--- src/rtl/plic_seg_wrapper.sv ---
// rtl/plic_seg_wrapper.sv - push-button hex counter driving one active-low seven-segment digit
module plic_seg_wrapper #(
    parameter int SYNC_STAGES     = 2,
    parameter int DEBOUNCE_CYCLES = 3,
    parameter int COUNT_WIDTH     = 4
) (
    input  logic CLK100MHZ,
    input  logic BTND,
    input  logic BTNC,
    output logic CA,
    output logic CB,
    output logic CC,
    output logic CD,
    output logic CE,
    output logic CF,
    output logic CG
);

    // Debounce counter is sized for the full 1..255 parameter range.
    localparam int              DB_W    = 8;
    localparam logic [DB_W-1:0] DB_LAST = DB_W'(DEBOUNCE_CYCLES - 1);

    // Segment bits are ordered {g,f,e,d,c,b,a}; the reset pattern shows "0".
    localparam logic [6:0] SEG_N_ZERO = 7'b1000000;

    logic [SYNC_STAGES-1:0] r_sync;
    logic                   w_sync;
    logic                   r_db;
    logic [DB_W-1:0]        r_db_cnt;
    logic                   w_mismatch;
    logic                   w_settle;
    logic                   r_db_prev;
    logic                   w_inc;
    logic [COUNT_WIDTH-1:0] r_count;
    logic [3:0]             w_digit;
    logic [6:0]             w_lit;
    logic [6:0]             r_seg_n;

    // Shift the raw button through the synchroniser chain.
    always_ff @(posedge CLK100MHZ or negedge BTND) begin
        if (!BTND) begin
            r_sync <= '0;
        end else begin
            r_sync <= {r_sync[SYNC_STAGES-2:0], BTNC};
        end
    end

    assign w_sync     = r_sync[SYNC_STAGES-1];
    assign w_mismatch = w_sync ^ r_db;
    // The mismatch that brings the run up to DEBOUNCE_CYCLES is the one that flips the level.
    assign w_settle   = w_mismatch && (r_db_cnt == DB_LAST);

    // Count consecutive disagreeing cycles; flip the debounced level once the run is long enough.
    always_ff @(posedge CLK100MHZ or negedge BTND) begin
        if (!BTND) begin
            r_db     <= 1'b0;
            r_db_cnt <= '0;
        end else if (!w_mismatch) begin
            r_db_cnt <= '0;
        end else if (w_settle) begin
            r_db     <= ~r_db;
            r_db_cnt <= '0;
        end else begin
            r_db_cnt <= r_db_cnt + 1'b1;
        end
    end

    // Remember the previous debounced level so only a press (0->1) produces an increment.
    always_ff @(posedge CLK100MHZ or negedge BTND) begin
        if (!BTND) begin
            r_db_prev <= 1'b0;
        end else begin
            r_db_prev <= r_db;
        end
    end

    assign w_inc = r_db & ~r_db_prev;

    // Advance the counter once per press, wrapping naturally at the register width.
    always_ff @(posedge CLK100MHZ or negedge BTND) begin
        if (!BTND) begin
            r_count <= '0;
        end else if (w_inc) begin
            r_count <= r_count + COUNT_WIDTH'(1);
        end
    end

    // Only the low nibble is displayed; COUNT_WIDTH is expected to be at least 4.
    assign w_digit = r_count[3:0];

    // Hex to lit-segment lookup, bit order {g,f,e,d,c,b,a}.
    always_comb begin
        w_lit = 7'b0000000;
        case (w_digit)
            4'h0:    w_lit = 7'b0111111;
            4'h1:    w_lit = 7'b0000110;
            4'h2:    w_lit = 7'b1011011;
            4'h3:    w_lit = 7'b1001111;
            4'h4:    w_lit = 7'b1100110;
            4'h5:    w_lit = 7'b1101101;
            4'h6:    w_lit = 7'b1111101;
            4'h7:    w_lit = 7'b0000111;
            4'h8:    w_lit = 7'b1111111;
            4'h9:    w_lit = 7'b1101111;
            4'hA:    w_lit = 7'b1110111;
            4'hB:    w_lit = 7'b1111100;
            4'hC:    w_lit = 7'b0111001;
            4'hD:    w_lit = 7'b1011110;
            4'hE:    w_lit = 7'b1111001;
            4'hF:    w_lit = 7'b1110001;
            default: w_lit = 7'b0000000;
        endcase
    end

    // Register the inverted pattern so the pins are glitch-free and active-low.
    always_ff @(posedge CLK100MHZ or negedge BTND) begin
        if (!BTND) begin
            r_seg_n <= SEG_N_ZERO;
        end else begin
            r_seg_n <= ~w_lit;
        end
    end

    assign CA = r_seg_n[0];
    assign CB = r_seg_n[1];
    assign CC = r_seg_n[2];
    assign CD = r_seg_n[3];
    assign CE = r_seg_n[4];
    assign CF = r_seg_n[5];
    assign CG = r_seg_n[6];

endmodule

--- config.mk ---
export PLATFORM = asap7
export DESIGN_NAME = plic_seg_wrapper
export DESIGN_NICKNAME = d
export VERILOG_FILES = /design/src/rtl/plic_seg_wrapper.sv
export SDC_FILE = /design/constraint.sdc
export NUM_CORES = 1
export LEC_CHECK = 0
export ABC_AREA = 1
export BUFFER_PORTS_ARGS = -buffer_cell BUFx2_ASAP7_75t_R
export CAP_MARGIN = 15
export CORE_MARGIN = 1
export CORE_UTILIZATION = 53
export CORNER = TC
export DETAILED_ROUTE_END_ITERATION = 8
export PLACE_DENSITY = 0.76
export REMOVE_ABC_BUFFERS = 1
export SETUP_SLACK_MARGIN = 2.0
export SYNTH_ARGS = -nofsm -noshare
export SYNTH_HDL_FRONTEND = slang
export SYNTH_SLANG_ARGS = --single-unit
--- constraint.sdc ---
# times in ps, capacitances in fF
create_clock -name CLK100MHZ -period 175 [get_ports CLK100MHZ]
set_clock_uncertainty 5 [all_clocks]
set_input_delay 35 -clock CLK100MHZ [delete_from_list [all_inputs] [get_ports CLK100MHZ]]
set_output_delay 35 -clock CLK100MHZ [all_outputs]
set_load 0.5 [all_outputs]
==> reports/qor.log, run 1 <==
[status] run status finished with violations
[logic_synthesis] fraction of the yosys area taken by sequential cells 0.4842
[clock_tree] clock sink total 23
[final_layout] antenna cell count 0
[setup_path] data required time of the worst path 206 ps
[power] power after layout 806.5 uW
[routing] final routed wirelength across all metal layers 268 um
[grt] total routing usage reported by global routing 0.06001
[logic_synthesis] top cell type's share of synthesized area 0.4842
[status] violations in the final reports setup timing
[final_layout] Nets 197
[clock_tree] Clock transition at path regs 38 ps
[power] standby leakage power 0.01741 uW
[placed_design] routability cong. 0.4733
[power] total power density per cell area 33080 mW/mm^2
[floorplan] core region area 32.76 sq um
[logic_synthesis] most frequent cells after synthesis 23 x DFFASRHQNx1, 19 x INVx1, 17 x NOR2x1
[sta] post-layout worst setup margin -17.08 ps
[clock_tree] clock tree from TritonCTS done
[power] Peak supply drop 24.86 mV
[sta] RSZ-0062 raised after global routing yes
[floorplan] I/O pin cnt 10
[logic_synthesis] Main synth FF type DFFASRHQNx1
[grt] number of global-route vias before repair 1175
[routing] vias per std cell 4.996
[logic_synthesis] Syn. warnings 1
[routing] drt drc 0
[sta] final hold violation count 0
[sta] worst hold margin 0.1107 ps
[logic_synthesis] simple-gate portion of the synthesized area 0.2356
[setup_path] Critical Path Start Type flop
[floorplan] initial standard-cell utilization of the core 0.5496
[routing] antenna-violating nets left 0
[floorplan] num rows 21
[placed_design] Port Buffers 9
[logic_synthesis] Yosys cell types 26
[logic_synthesis] synthesized netlist cell count 125
[clock_tree] Max clock buf depth 2
[logic_synthesis] fraction of registers with async set/reset 1.000
[clock_tree] number of levels the H-tree was split into 1
[sta] post-route clock period utilization 1.098
[clock_tree] clock latency at the later pin of the worst-skew pair 48 ps
[sta] worst relative slew slack 0.7305
[setup_path] category of the critical setup timing path reg -> reg
[routing] First-pass DRT Iterations 2
[routing] post-detailed-route wirelength per cell 1.140 um
[logic_synthesis] FF+latch count, synth 23
[sta] fmax 5.206 GHz
[setup_path] CP max stage delay 77 ps
[setup_path] cell seen most often among critical-path stages NOR2x1
[setup_path] Critical Path End Type flop
[final_layout] layout overhead on the synthesized area 35.39%
[logic_synthesis] xor/xnor share of the synthesized area 0.03725
[grt] remaining global-route overflow 0
[flow_run] max-capacitance violation count 0
[placed_design] half-perimeter wire length after placement 210.1 um
[setup_path] ordered list of cells on the worst path INVx1 -> NAND2x1 -> NOR2x1 -> AO21x2 -> NOR2x1
[logic_synthesis] synth top area cells DFFASRHQNx1 48%, NOR2x1 8.3%, NAND2x1 7.3%, INVx1 4.6%, AOI21x1 4.5%
[logic_synthesis] Synth Cell Area 18.01 sq um
[setup_path] largest fanout on the critical path 3
[logic_synthesis] average size of a mapped cell 0.1440 sq um
[sta] Min Clock Period, post-route 192.1 ps
[grt] largest net degree at the start of global routing 20
[logic_synthesis] cell accounting for the most synthesized area DFFASRHQNx1
[setup_path] cell at the slowest stage of the critical path DFFASRHQNx1
[sta] final-report max-slew violation count 0
[logic_synthesis] main combinational cell family by area after synthesis simple AND/OR/NAND/NOR gates
[setup_path] data arrival time of the critical path 223 ps
[floorplan] Chip Width 7.828 um
[floorplan] vertical extent of the die 7.828 um
[grt] first-pass GRT wire length 469 um
[sta] worst-margin pin slew 86.23 ps
[floorplan] die area 61.28 sq um
[min_path] min-delay worst type in -> async
[logic_synthesis] most repeated cell in the gate-level netlist after synthesis DFFASRHQNx1
[logic_synthesis] area share of fa/ha/maj cells after synthesis 0
[routing] detailed-route via count 1174
[routing] violation count after the first detailed-route iteration 20
[clock_tree] number of CTS-inserted buffers 3
[logic_synthesis] post-synthesis compound-gate area fraction 0.1490
[clock_tree] cell at the root of the clock tree BUFx2
[final_layout] fraction of final layout cells sized beyond drive strength 1 0.3886
[sta] total setup violations reported at the end of the flow 27
-- per-layer routing --
metal | routed length, um | track usage | part of all wire
M2 | 96 | 0.1260 | 0.36
M3 | 147 | 0.1349 | 0.55
M4 | 21 | 0.01806 | 0.078
M5 | 2 | 0.01297 | 0.0075
M6 | 0 | 0 | 0
M7 | 0 | 0 | 0
-- final cells by class --
| cell class | instances | area, sq um |
|---|---|---|
| fill | 162 | 8.384 |
| clock buffer | 4 | 0.2916 |
| inverter | 25 | 1.268 |
| sequential | 23 | 8.719 |
| tap | 42 | 1.225 |
| tie | 23 | 1.006 |
| multi-input combinational | 73 | 7.888 |
| timing repair buffer | 45 | 3.980 |
-- state kept, by name, indices dropped and copies added (netlist names) --
name	flops
r_db_cnt	8
r_seg_n	7
r_count	4
r_sync	2
r_db	1
r_db_prev	1
-- what timing repair did --
action	4_1_cts	5_1_grt
hold buffers	3	0
resized for setup	15	1
setup buffers	6	3
endpoints found under the hold margin	19	0
pin swaps	15	11
cloned	0	0
endpoints found under the setup margin	27	27
-- critical path, delay by kind of cell (launching register included) --
kind            cells  cell delay, ps
buf+inv             1              20
compound gates      1              32
simple gates        3              45
flops               1              77
-- placed cells by master, fill, tap and decap left out, types with 2 or more instances in the layout --
cell type	netlist	final
INVx3	2	3
TIEHIx1	1	23
XOR2x1	2	2
BUFx3	0	38
AND2x4	1	3
AO21x1	4	4
INVx2	4	6
DFFASRHQNx1	23	23
OR3x1	2	2
OA21x2	4	4
OAI21x1	5	5
BUFx2	0	9
NAND2x2	2	4
BUFx6f	3	2
AOI21x1	7	7
INVx1	19	16
NOR2x1	17	16
NAND2x1	15	13
AND3x1	3	3
NOR2x2	1	2
-- kinds of logic (layout without fill, tap and decap cells) --
family / count (synthesis) / in the layout
DFF: 23 / 23
and+or+nand+nor: 45 / 45
buffers and inverters: 28 / 74
AOI/OAI and AO/OA: 24 / 24
other: 1 / 23
xor gates and xnor gates: 4 / 4
-- worst paths after layout --
kind	startpoint	to	slack, ps	cells past startpoint
setup / recovery	r_db_cnt[1]$_DFF_PN0_	r_db_cnt[1]$_DFF_PN0_	-17	5
hold / removal	BTND	r_db_cnt[4]$_DFF_PN0_	0.1	2
setup reg to reg	r_db_cnt[1]$_DFF_PN0_	r_db_cnt[1]$_DFF_PN0_	-17	5
hold reg to reg	r_sync[0]$_DFF_PN0_	r_sync[1]$_DFF_PN0_	41	1
max in group asynchronous	BTND	r_seg_n[5]$_DFF_PN0_	103	3
min in group CLK100MHZ	BTNC	r_sync[0]$_DFF_PN0_	9	3
-- power by group --
group	leakage, uW	internal [uW]	switching (uW)
logic	0.0133	263	236
registers	0.00380	206	33.9
clock network	0.000273	23.4	44.2
total	0.0174	493	314
-- stage by stage --
stage	setup slack (ps)	TNS [ps]	cells	area [sq um]	utilization
detailed placement	-23.27	-274.1	219	22.63	0.6907
global route	-23.67	-401.4	235	24.38	0.7441
CTS	-17.93	-218.5	232	24.06	0.7343
floorplan	-29.05	-258.0	144	18.53	-
finish	-17.08	-247.8	235	24.38	0.7441
global placement	-19.11	-202.0	219	22.63	0.6907
Note: power is estimated with default switching activity, not from simulation.
==> run 2, diff against run 1 <==
--- a/config.mk
+++ b/config.mk
@@ -12,7 +12,7 @@
 export CORE_UTILIZATION = 53
 export CORNER = TC
 export DETAILED_ROUTE_END_ITERATION = 8
-export PLACE_DENSITY = 0.76
+export PLACE_DENSITY = 0.85
 export REMOVE_ABC_BUFFERS = 1
 export SETUP_SLACK_MARGIN = 2.0
 export SYNTH_ARGS = -nofsm -noshare
==> reports/qor.log, run 2 (same netlist as run 1, synthesis figures left out) <==
[power] total power density per cell area 32850 mW/mm^2 [was 33080 mW/mm^2]
[final_layout] commonest non-fill, non-tap cell in the layout BUFx3 [unchanged]
[power] proportion of power drawn by the clock network 0.084 [about the same]
[sta] worst-margin pin slew 61.17 ps [was 86.23 ps]
[sta] post-route clock period utilization 1.121 [was 1.098]
[routing] post-detailed-route wirelength per cell 1.206 um [was 1.140 um]
[clock_tree] Max clock buf depth 2 [unchanged]
[setup_path] CP max stage delay 81 ps [was 77 ps]
[sta] final hold violation count 0 [unchanged]
[floorplan] Chip Width 7.828 um [unchanged]
[sta] total setup violations reported at the end of the flow 27 [unchanged]
[setup_path] largest fanout on the critical path 6 [was 3]
[setup_path] Critical Path End Type flop [unchanged]
[flow_run] max-capacitance violation count 0 [unchanged]
[placed_design] placed cell count 218 [was 219]
[power] fraction of power consumed by combinational cells 0.618 [was 0.619]
[floorplan] num rows 21 [unchanged]
[routing] drt drc 0 [unchanged]
[status] violations in the final reports setup timing [unchanged]
[final_layout] most frequent cells in the layout 32 x BUFx3, 23 x DFFASRHQNx1, 23 x TIEHIx1 [was 38 x BUFx3, 23 x DFFASRHQNx1, 23 x TIEHIx1]
[setup_path] data arrival time of the critical path 227 ps [was 223 ps]
[clock_tree] clock latency at the later pin of the worst-skew pair 48 ps [about the same]
[routing] antenna-violating nets left 0 [unchanged]
[clock_tree] cell at the root of the clock tree BUFx2 [unchanged]
[final_layout] layout overhead on the synthesized area 35.79% [was 35.39%]
[floorplan] initial standard-cell utilization of the core 0.5496 [unchanged]
[power] Peak supply drop 16.86 mV [was 24.86 mV]
[placed_design] Port Buffers 9 [unchanged]
[sta] fmax 5.097 GHz [was 5.206 GHz]
[setup_path] category of the critical setup timing path reg -> reg [unchanged]
[floorplan] die area 61.28 sq um [unchanged]
[min_path] min-delay worst type in -> reg [was in -> async]
[power] Sequential Power Share 0.298 [about the same]
[final_layout] filler cell count 153 [was 162]
[routing] final routed wirelength across all metal layers 281 um [was 268 um]
[power] power after layout 803.2 uW [was 806.5 uW]
[final_layout] flip-flop count of the largest register after layout 8 [unchanged]
[power] standby leakage power 0.01711 uW [was 0.01741 uW]
[power] switching part of the total power 0.3983 [was 0.3890]
[clock_tree] number of levels the H-tree was split into 1 [unchanged]
[routing] detailed-route via count 1239 [was 1174]
[sta] final-report max-slew violation count 0 [unchanged]
[floorplan] I/O pin cnt 10 [unchanged]
[clock_tree] clock tree from TritonCTS done [unchanged]
[sta] Min Clock Period, post-route 196.2 ps [was 192.1 ps]
[status] run status finished with violations [unchanged]
[power] Internal Power 483.3 uW [was 492.8 uW]
[final_layout] Nets 195 [was 197]
[grt] largest net degree at the start of global routing 15 [was 20]
[placed_design] half-perimeter wire length after placement 210.7 um [was 210.1 um]
[setup_path] Critical Path Start Type flop [unchanged]
[final_layout] fraction of final layout cells sized beyond drive strength 1 0.3979 [was 0.3886]
[sta] worst relative slew slack 0.8088 [was 0.7305]
[sta] post-layout worst setup margin -21.18 ps [was -17.08 ps]
[sta] worst hold margin 9.728 ps [was 0.1107 ps]
[clock_tree] clock sink total 23 [unchanged]
[floorplan] vertical extent of the die 7.828 um [unchanged]
[grt] total routing usage reported by global routing 0.06453 [was 0.06001]
[clock_tree] Clock transition at path regs 38 ps [about the same]
[min_path] Hold Path Stages 3
[power] Psw 319.9 uW [was 313.7 uW]
[routing] vias per std cell 5.318 [was 4.996]
[setup_path] ordered list of cells on the worst path NOR2x2 -> NAND2x2 -> AND2x2 -> OA21x2 [was INVx1 -> NAND2x1 -> NOR2x1 -> AO21x2 -> NOR2x1]
[final_layout] antenna cell count 0 [unchanged]
[setup_path] WP buf/inv 0 [was 1]
[final_layout] non-filler cells, final 233 [was 235]
[routing] violation count after the first detailed-route iteration 24 [was 20]
[grt] first-pass GRT wire length 516 um [was 469 um]
[sta] RSZ-0062 raised after global routing yes [unchanged]
[setup_path] cell at the slowest stage of the critical path DFFASRHQNx1 [unchanged]
[grt] number of global-route vias before repair 1220 [was 1175]
[routing] First-pass DRT Iterations 2 [unchanged]
[setup_path] critical path's top delay family flip-flops [unchanged]
[floorplan] core region area 32.76 sq um [unchanged]
[clock_tree] number of CTS-inserted buffers 3 [unchanged]
[setup_path] data required time of the worst path 206 ps [about the same]
[final_layout] register with the most flip-flops r_db_cnt [unchanged]
[grt] remaining global-route overflow 0 [unchanged]
[final_layout] leading registers by flop count r_db_cnt (8), r_seg_n (7), r_count (4) [unchanged]
[setup_path] count of cell instances traversed by the critical path 4 [was 5]
[placed_design] routability cong. 0.4701 [was 0.4733]
[setup_path] number of cell instances on the worst register-to-register path 4 [was 5]
run 2: layout make-up:
class	instances	area, sq um	share of cell area
Tap cell	42	1.225	0.05009
Clock buffer	4	0.2916	0.01193
Tie cell	23	1.006	0.04114
Sequential cell	23	8.719	0.3566
Inverter	25	1.312	0.05367
Multi-Input combinational cell	73	8.077	0.3304
Timing Repair Buffer	43	3.820	0.1562
run 2: repair_timing:
item | CTS | global route
setup endpoints to repair | 27 | 27
pin swaps | 18 | 11
resized for setup | 17 | 4
hold buffers | 6 | 0
endpoints found under the hold margin | 16 | 0
setup buffers | 4 | 1
gates cloned | 0 | 0
run 2: final timing paths:
kind | start | slack [ps] | end
min in group asynchronous | BTND | 17 | r_seg_n[6]$_DFF_PN1_
worst min register to register | r_sync[0]$_DFF_PN0_ | 41 | r_sync[1]$_DFF_PN0_
worst max-delay path | r_db_cnt[0]$_DFF_PN0_ | -21 | r_db_cnt[3]$_DFF_PN0_
max in group asynchronous | BTND | 89 | r_seg_n[0]$_DFF_PN0_
worst max register to register | r_db_cnt[0]$_DFF_PN0_ | -21 | r_db_cnt[3]$_DFF_PN0_
worst min-delay path | BTNC | 10 | r_sync[0]$_DFF_PN0_
run 2: worst min-delay path: cells and delay by family:
kind,cells,cell delay [ps]
buffers and inverters,3,49
run 2: stage by stage:
step | area (sq um) | util | setup slack (ps) | TNS, ps
global placement | 22.60 | 0.6898 | -11.24 | -90.02
floorplan | 18.53 | - | -29.05 | -258.0
detailed placement | 22.60 | 0.6898 | -15.92 | -136.8
CTS | 24.22 | 0.7392 | -18.09 | -201.0
global route | 24.45 | 0.7463 | -25.72 | -345.0
finish | 24.45 | 0.7463 | -21.18 | -205.0
run 2: per-layer routing:
metal / global-route usage / part of all wire / vias to the layer above / wire [um]
M1: - / - / 484 / -
M2: 0.1368 / 0.35 / 704 / 99
M3: 0.1499 / 0.55 / 47 / 155
M4: 0.01667 / 0.082 / 4 / 23
M5: 0.008646 / 0.0071 / 0 / 2
M6: 0 / 0 / 0 / 0
M7: 0 / 0 / - / 0
run 2: power by group through the flow:
stage	Clock, uW	Sequential, uW	Combinational, uW
6_report	67.3	239	497
3_3_place_gp	0	243	420
5_1_grt	71.7	242	519
3_5_place_dp	0	245	429
2_1_floorplan	0	267	255
4_1_cts	68.9	240	484
==> run 3, diff against run 2 <==
--- a/config.mk
+++ b/config.mk
@@ -8,6 +8,7 @@
 export ABC_AREA = 1
 export BUFFER_PORTS_ARGS = -buffer_cell BUFx2_ASAP7_75t_R
 export CAP_MARGIN = 15
+export CORE_ASPECT_RATIO = 0.9
 export CORE_MARGIN = 1
 export CORE_UTILIZATION = 53
 export CORNER = TC
==> reports/qor.log, run 3 (same netlist as run 1, synthesis figures left out) <==
[power] standby leakage power 0.01692 uW [was 0.01711 uW]
[clock_tree] number of levels the H-tree was split into 1 [unchanged]
[placed_design] half-perimeter wire length after placement 205.3 um [was 210.7 um]
[clock_tree] clock latency at the later pin of the worst-skew pair 48 ps [about the same]
[clock_tree] Max clock buf depth 2 [unchanged]
[grt] first-pass GRT wire length 463 um [was 516 um]
[final_layout] total area of multi-input combinational cells 7.902 sq um [was 8.077 sq um]
[routing] post-detailed-route wirelength per cell 1.126 um [was 1.206 um]
[floorplan] initial standard-cell utilization of the core 0.5464 [was 0.5496]
[routing] First-pass DRT Iterations 2 [unchanged]
[flow_run] max-capacitance violation count 0 [unchanged]
[power] Peak supply drop 6.811 mV [was 16.86 mV]
[setup_path] register-to-register path setup slack -18 ps [was -21 ps]
[final_layout] register with the most flip-flops r_db_cnt [unchanged]
[setup_path] Critical Path End Type flop [unchanged]
[sta] post-layout worst setup margin -18.39 ps [was -21.18 ps]
[clock_tree] Clock transition at path regs 37 ps [was 38 ps]
[setup_path] category of the critical setup timing path reg -> reg [unchanged]
[routing] violation count after the first detailed-route iteration 9 [was 24]
[sta] Setup TNS Final -200.5 ps [was -205.0 ps]
[power] Sequential Power Share 0.302 [was 0.298]
[sta] fmax 5.171 GHz [was 5.097 GHz]
[sta] post-route clock period utilization 1.105 [was 1.121]
[floorplan] I/O pin cnt 10 [unchanged]
[setup_path] data arrival time of the critical path 220 ps [was 227 ps]
[min_path] min-delay worst type in -> reg [unchanged]
[setup_path] data required time of the worst path 202 ps [was 206 ps]
[routing] final routed wirelength across all metal layers 259 um [was 281 um]
[final_layout] sequential cell area 8.719 sq um [unchanged]
[sta] RSZ-0062 raised after global routing yes [unchanged]
[routing] vias per std cell 5.039 [was 5.318]
[power] Internal Power 479.0 uW [was 483.3 uW]
[power] switching part of the total power 0.3966 [was 0.3983]
[power] proportion of power drawn by the clock network 0.085 [was 0.084]
[power] Psw 314.8 uW [was 319.9 uW]
[final_layout] flip-flop count of the largest register after layout 8 [unchanged]
[grt] largest net degree at the start of global routing 17 [was 15]
[status] violations in the final reports setup timing [unchanged]
[routing] antenna-violating nets left 0 [unchanged]
[sta] worst relative slew slack 0.7798 [was 0.8088]
[sta] final hold violation count 0 [unchanged]
[final_layout] antenna cell count 0 [unchanged]
[sta] worst-margin pin slew 70.47 ps [was 61.17 ps]
[final_layout] filler cell count 158 [was 153]
[grt] number of global-route vias before repair 1134 [was 1220]
[sta] Min Clock Period, post-route 193.4 ps [was 196.2 ps]
[routing] drt drc 0 [unchanged]
[final_layout] layout overhead on the synthesized area 34.25% [was 35.79%]
[clock_tree] number of CTS-inserted buffers 3 [unchanged]
[status] run status finished with violations [unchanged]
[power] total power density per cell area 32840 mW/mm^2 [was 32850 mW/mm^2]
[power] power after layout 793.9 uW [was 803.2 uW]
[floorplan] Chip Width 8.144 um [was 7.828 um]
[clock_tree] clock sink total 23 [unchanged]
[floorplan] vertical extent of the die 7.530 um [was 7.828 um]
[final_layout] commonest non-fill, non-tap cell in the layout BUFx3 [unchanged]
[grt] total routing usage reported by global routing 0.05760 [was 0.06453]
[final_layout] Nets 194 [was 195]
[sta] final-report max-slew violation count 0 [unchanged]
[final_layout] leading registers by flop count r_db_cnt (8), r_seg_n (7), r_count (4) [unchanged]
[setup_path] Critical Path Start Type flop [unchanged]
[final_layout] most frequent cells in the layout 30 x BUFx3, 23 x DFFASRHQNx1, 23 x TIEHIx1 [was 32 x BUFx3, 23 x DFFASRHQNx1, 23 x TIEHIx1]
[grt] remaining global-route overflow 0 [unchanged]
[placed_design] routability cong. 0.4717 [was 0.4701]
[power] fraction of power consumed by combinational cells 0.614 [was 0.618]
[setup_path] largest fanout on the critical path 6 [unchanged]
[routing] detailed-route via count 1159 [was 1239]
[placed_design] Port Buffers 9 [unchanged]
[final_layout] fraction of final layout cells sized beyond drive strength 1 0.3842 [was 0.3979]
[clock_tree] cell at the root of the clock tree BUFx2 [unchanged]
[sta] total setup violations reported at the end of the flow 27 [unchanged]
[floorplan] die area 61.32 sq um [was 61.28 sq um]
[clock_tree] clock tree from TritonCTS done [unchanged]
[floorplan] num rows 20 [was 21]
[floorplan] core region area 32.95 sq um [was 32.76 sq um]
## run 3: cell count changes in the layout (fill, tap and decap cells not counted), sizes merged
cell  before  now
BUF       47   46
## run 3: final cells by class
type,instances,share of cell area
repair buffers,42,0.1568
well taps,40,0.04825
multi-input cells,73,0.3269
flip-flops and latches,23,0.3607
inverters,25,0.05368
tie cells,23,0.04162
clock buffers,4,0.01206
## run 3: power by group through the flow
stage,registers (uW),logic (uW),clock network (uW)
floorplan,267,255,0
global placement,243,420,0
detailed placement,245,428,0
CTS,240,482,69.3
global route,242,509,72.4
finish,239,487,67.4
## run 3: path summary, 6_finish.rpt
| kind | startpoint | endpoint | cells after the start |
|---|---|---|---|
| min in group asynchronous | BTND | r_seg_n[6]$_DFF_PN1_ | 4 |
| worst max-delay path | r_db_cnt[0]$_DFF_PN0_ | r_db_cnt[3]$_DFF_PN0_ | 4 |
| worst max register to register | r_db_cnt[0]$_DFF_PN0_ | r_db_cnt[3]$_DFF_PN0_ | 4 |
| worst min register to register | r_sync[0]$_DFF_PN0_ | r_sync[1]$_DFF_PN0_ | 1 |
| max in group asynchronous | BTND | r_count[0]$_DFFE_PN0P_ | 5 |
| worst min-delay path | BTNC | r_sync[0]$_DFF_PN0_ | 3 |
## run 3: routing by layer
metal  wire length (um)  GRT usage
M3                  133     0.1251
M6                    0          0
M7                    0          0
M5                    3    0.01406
M2                   94     0.1233
M4                   28    0.01882
## run 3: worst max-delay path, cell delays in order (launching register included)
cell,delay (ps)
DFFASRHQNx1,80
NOR2x2,21
NAND2x2,26
AND2x2,25
OA21x2,20
## run 3: metrics by stage
stage / hold slack, ps / setup slack, ps / utilization / area, sq um / instances
after global placement: 35.54 / -10.92 / 0.6832 / 22.51 / 215
after detailed placement: 35.72 / -14.14 / 0.6832 / 22.51 / 215
after floorplan: 3.332 / -29.05 / - / 18.53 / 144
after global routing: 7.015 / -21.98 / 0.7336 / 24.17 / 230
after CTS: 8.602 / -16.93 / 0.7310 / 24.09 / 229
final: 9.497 / -18.39 / 0.7336 / 24.17 / 230
## run 3: what timing repair did
action	in CTS	in global routing
setup buffers	4	1
gates cloned	0	0
hold buffers	6	0
resized for setup	17	0
setup endpoints to repair	27	27
endpoints found under the hold margin	18	0
pin swaps	14	13
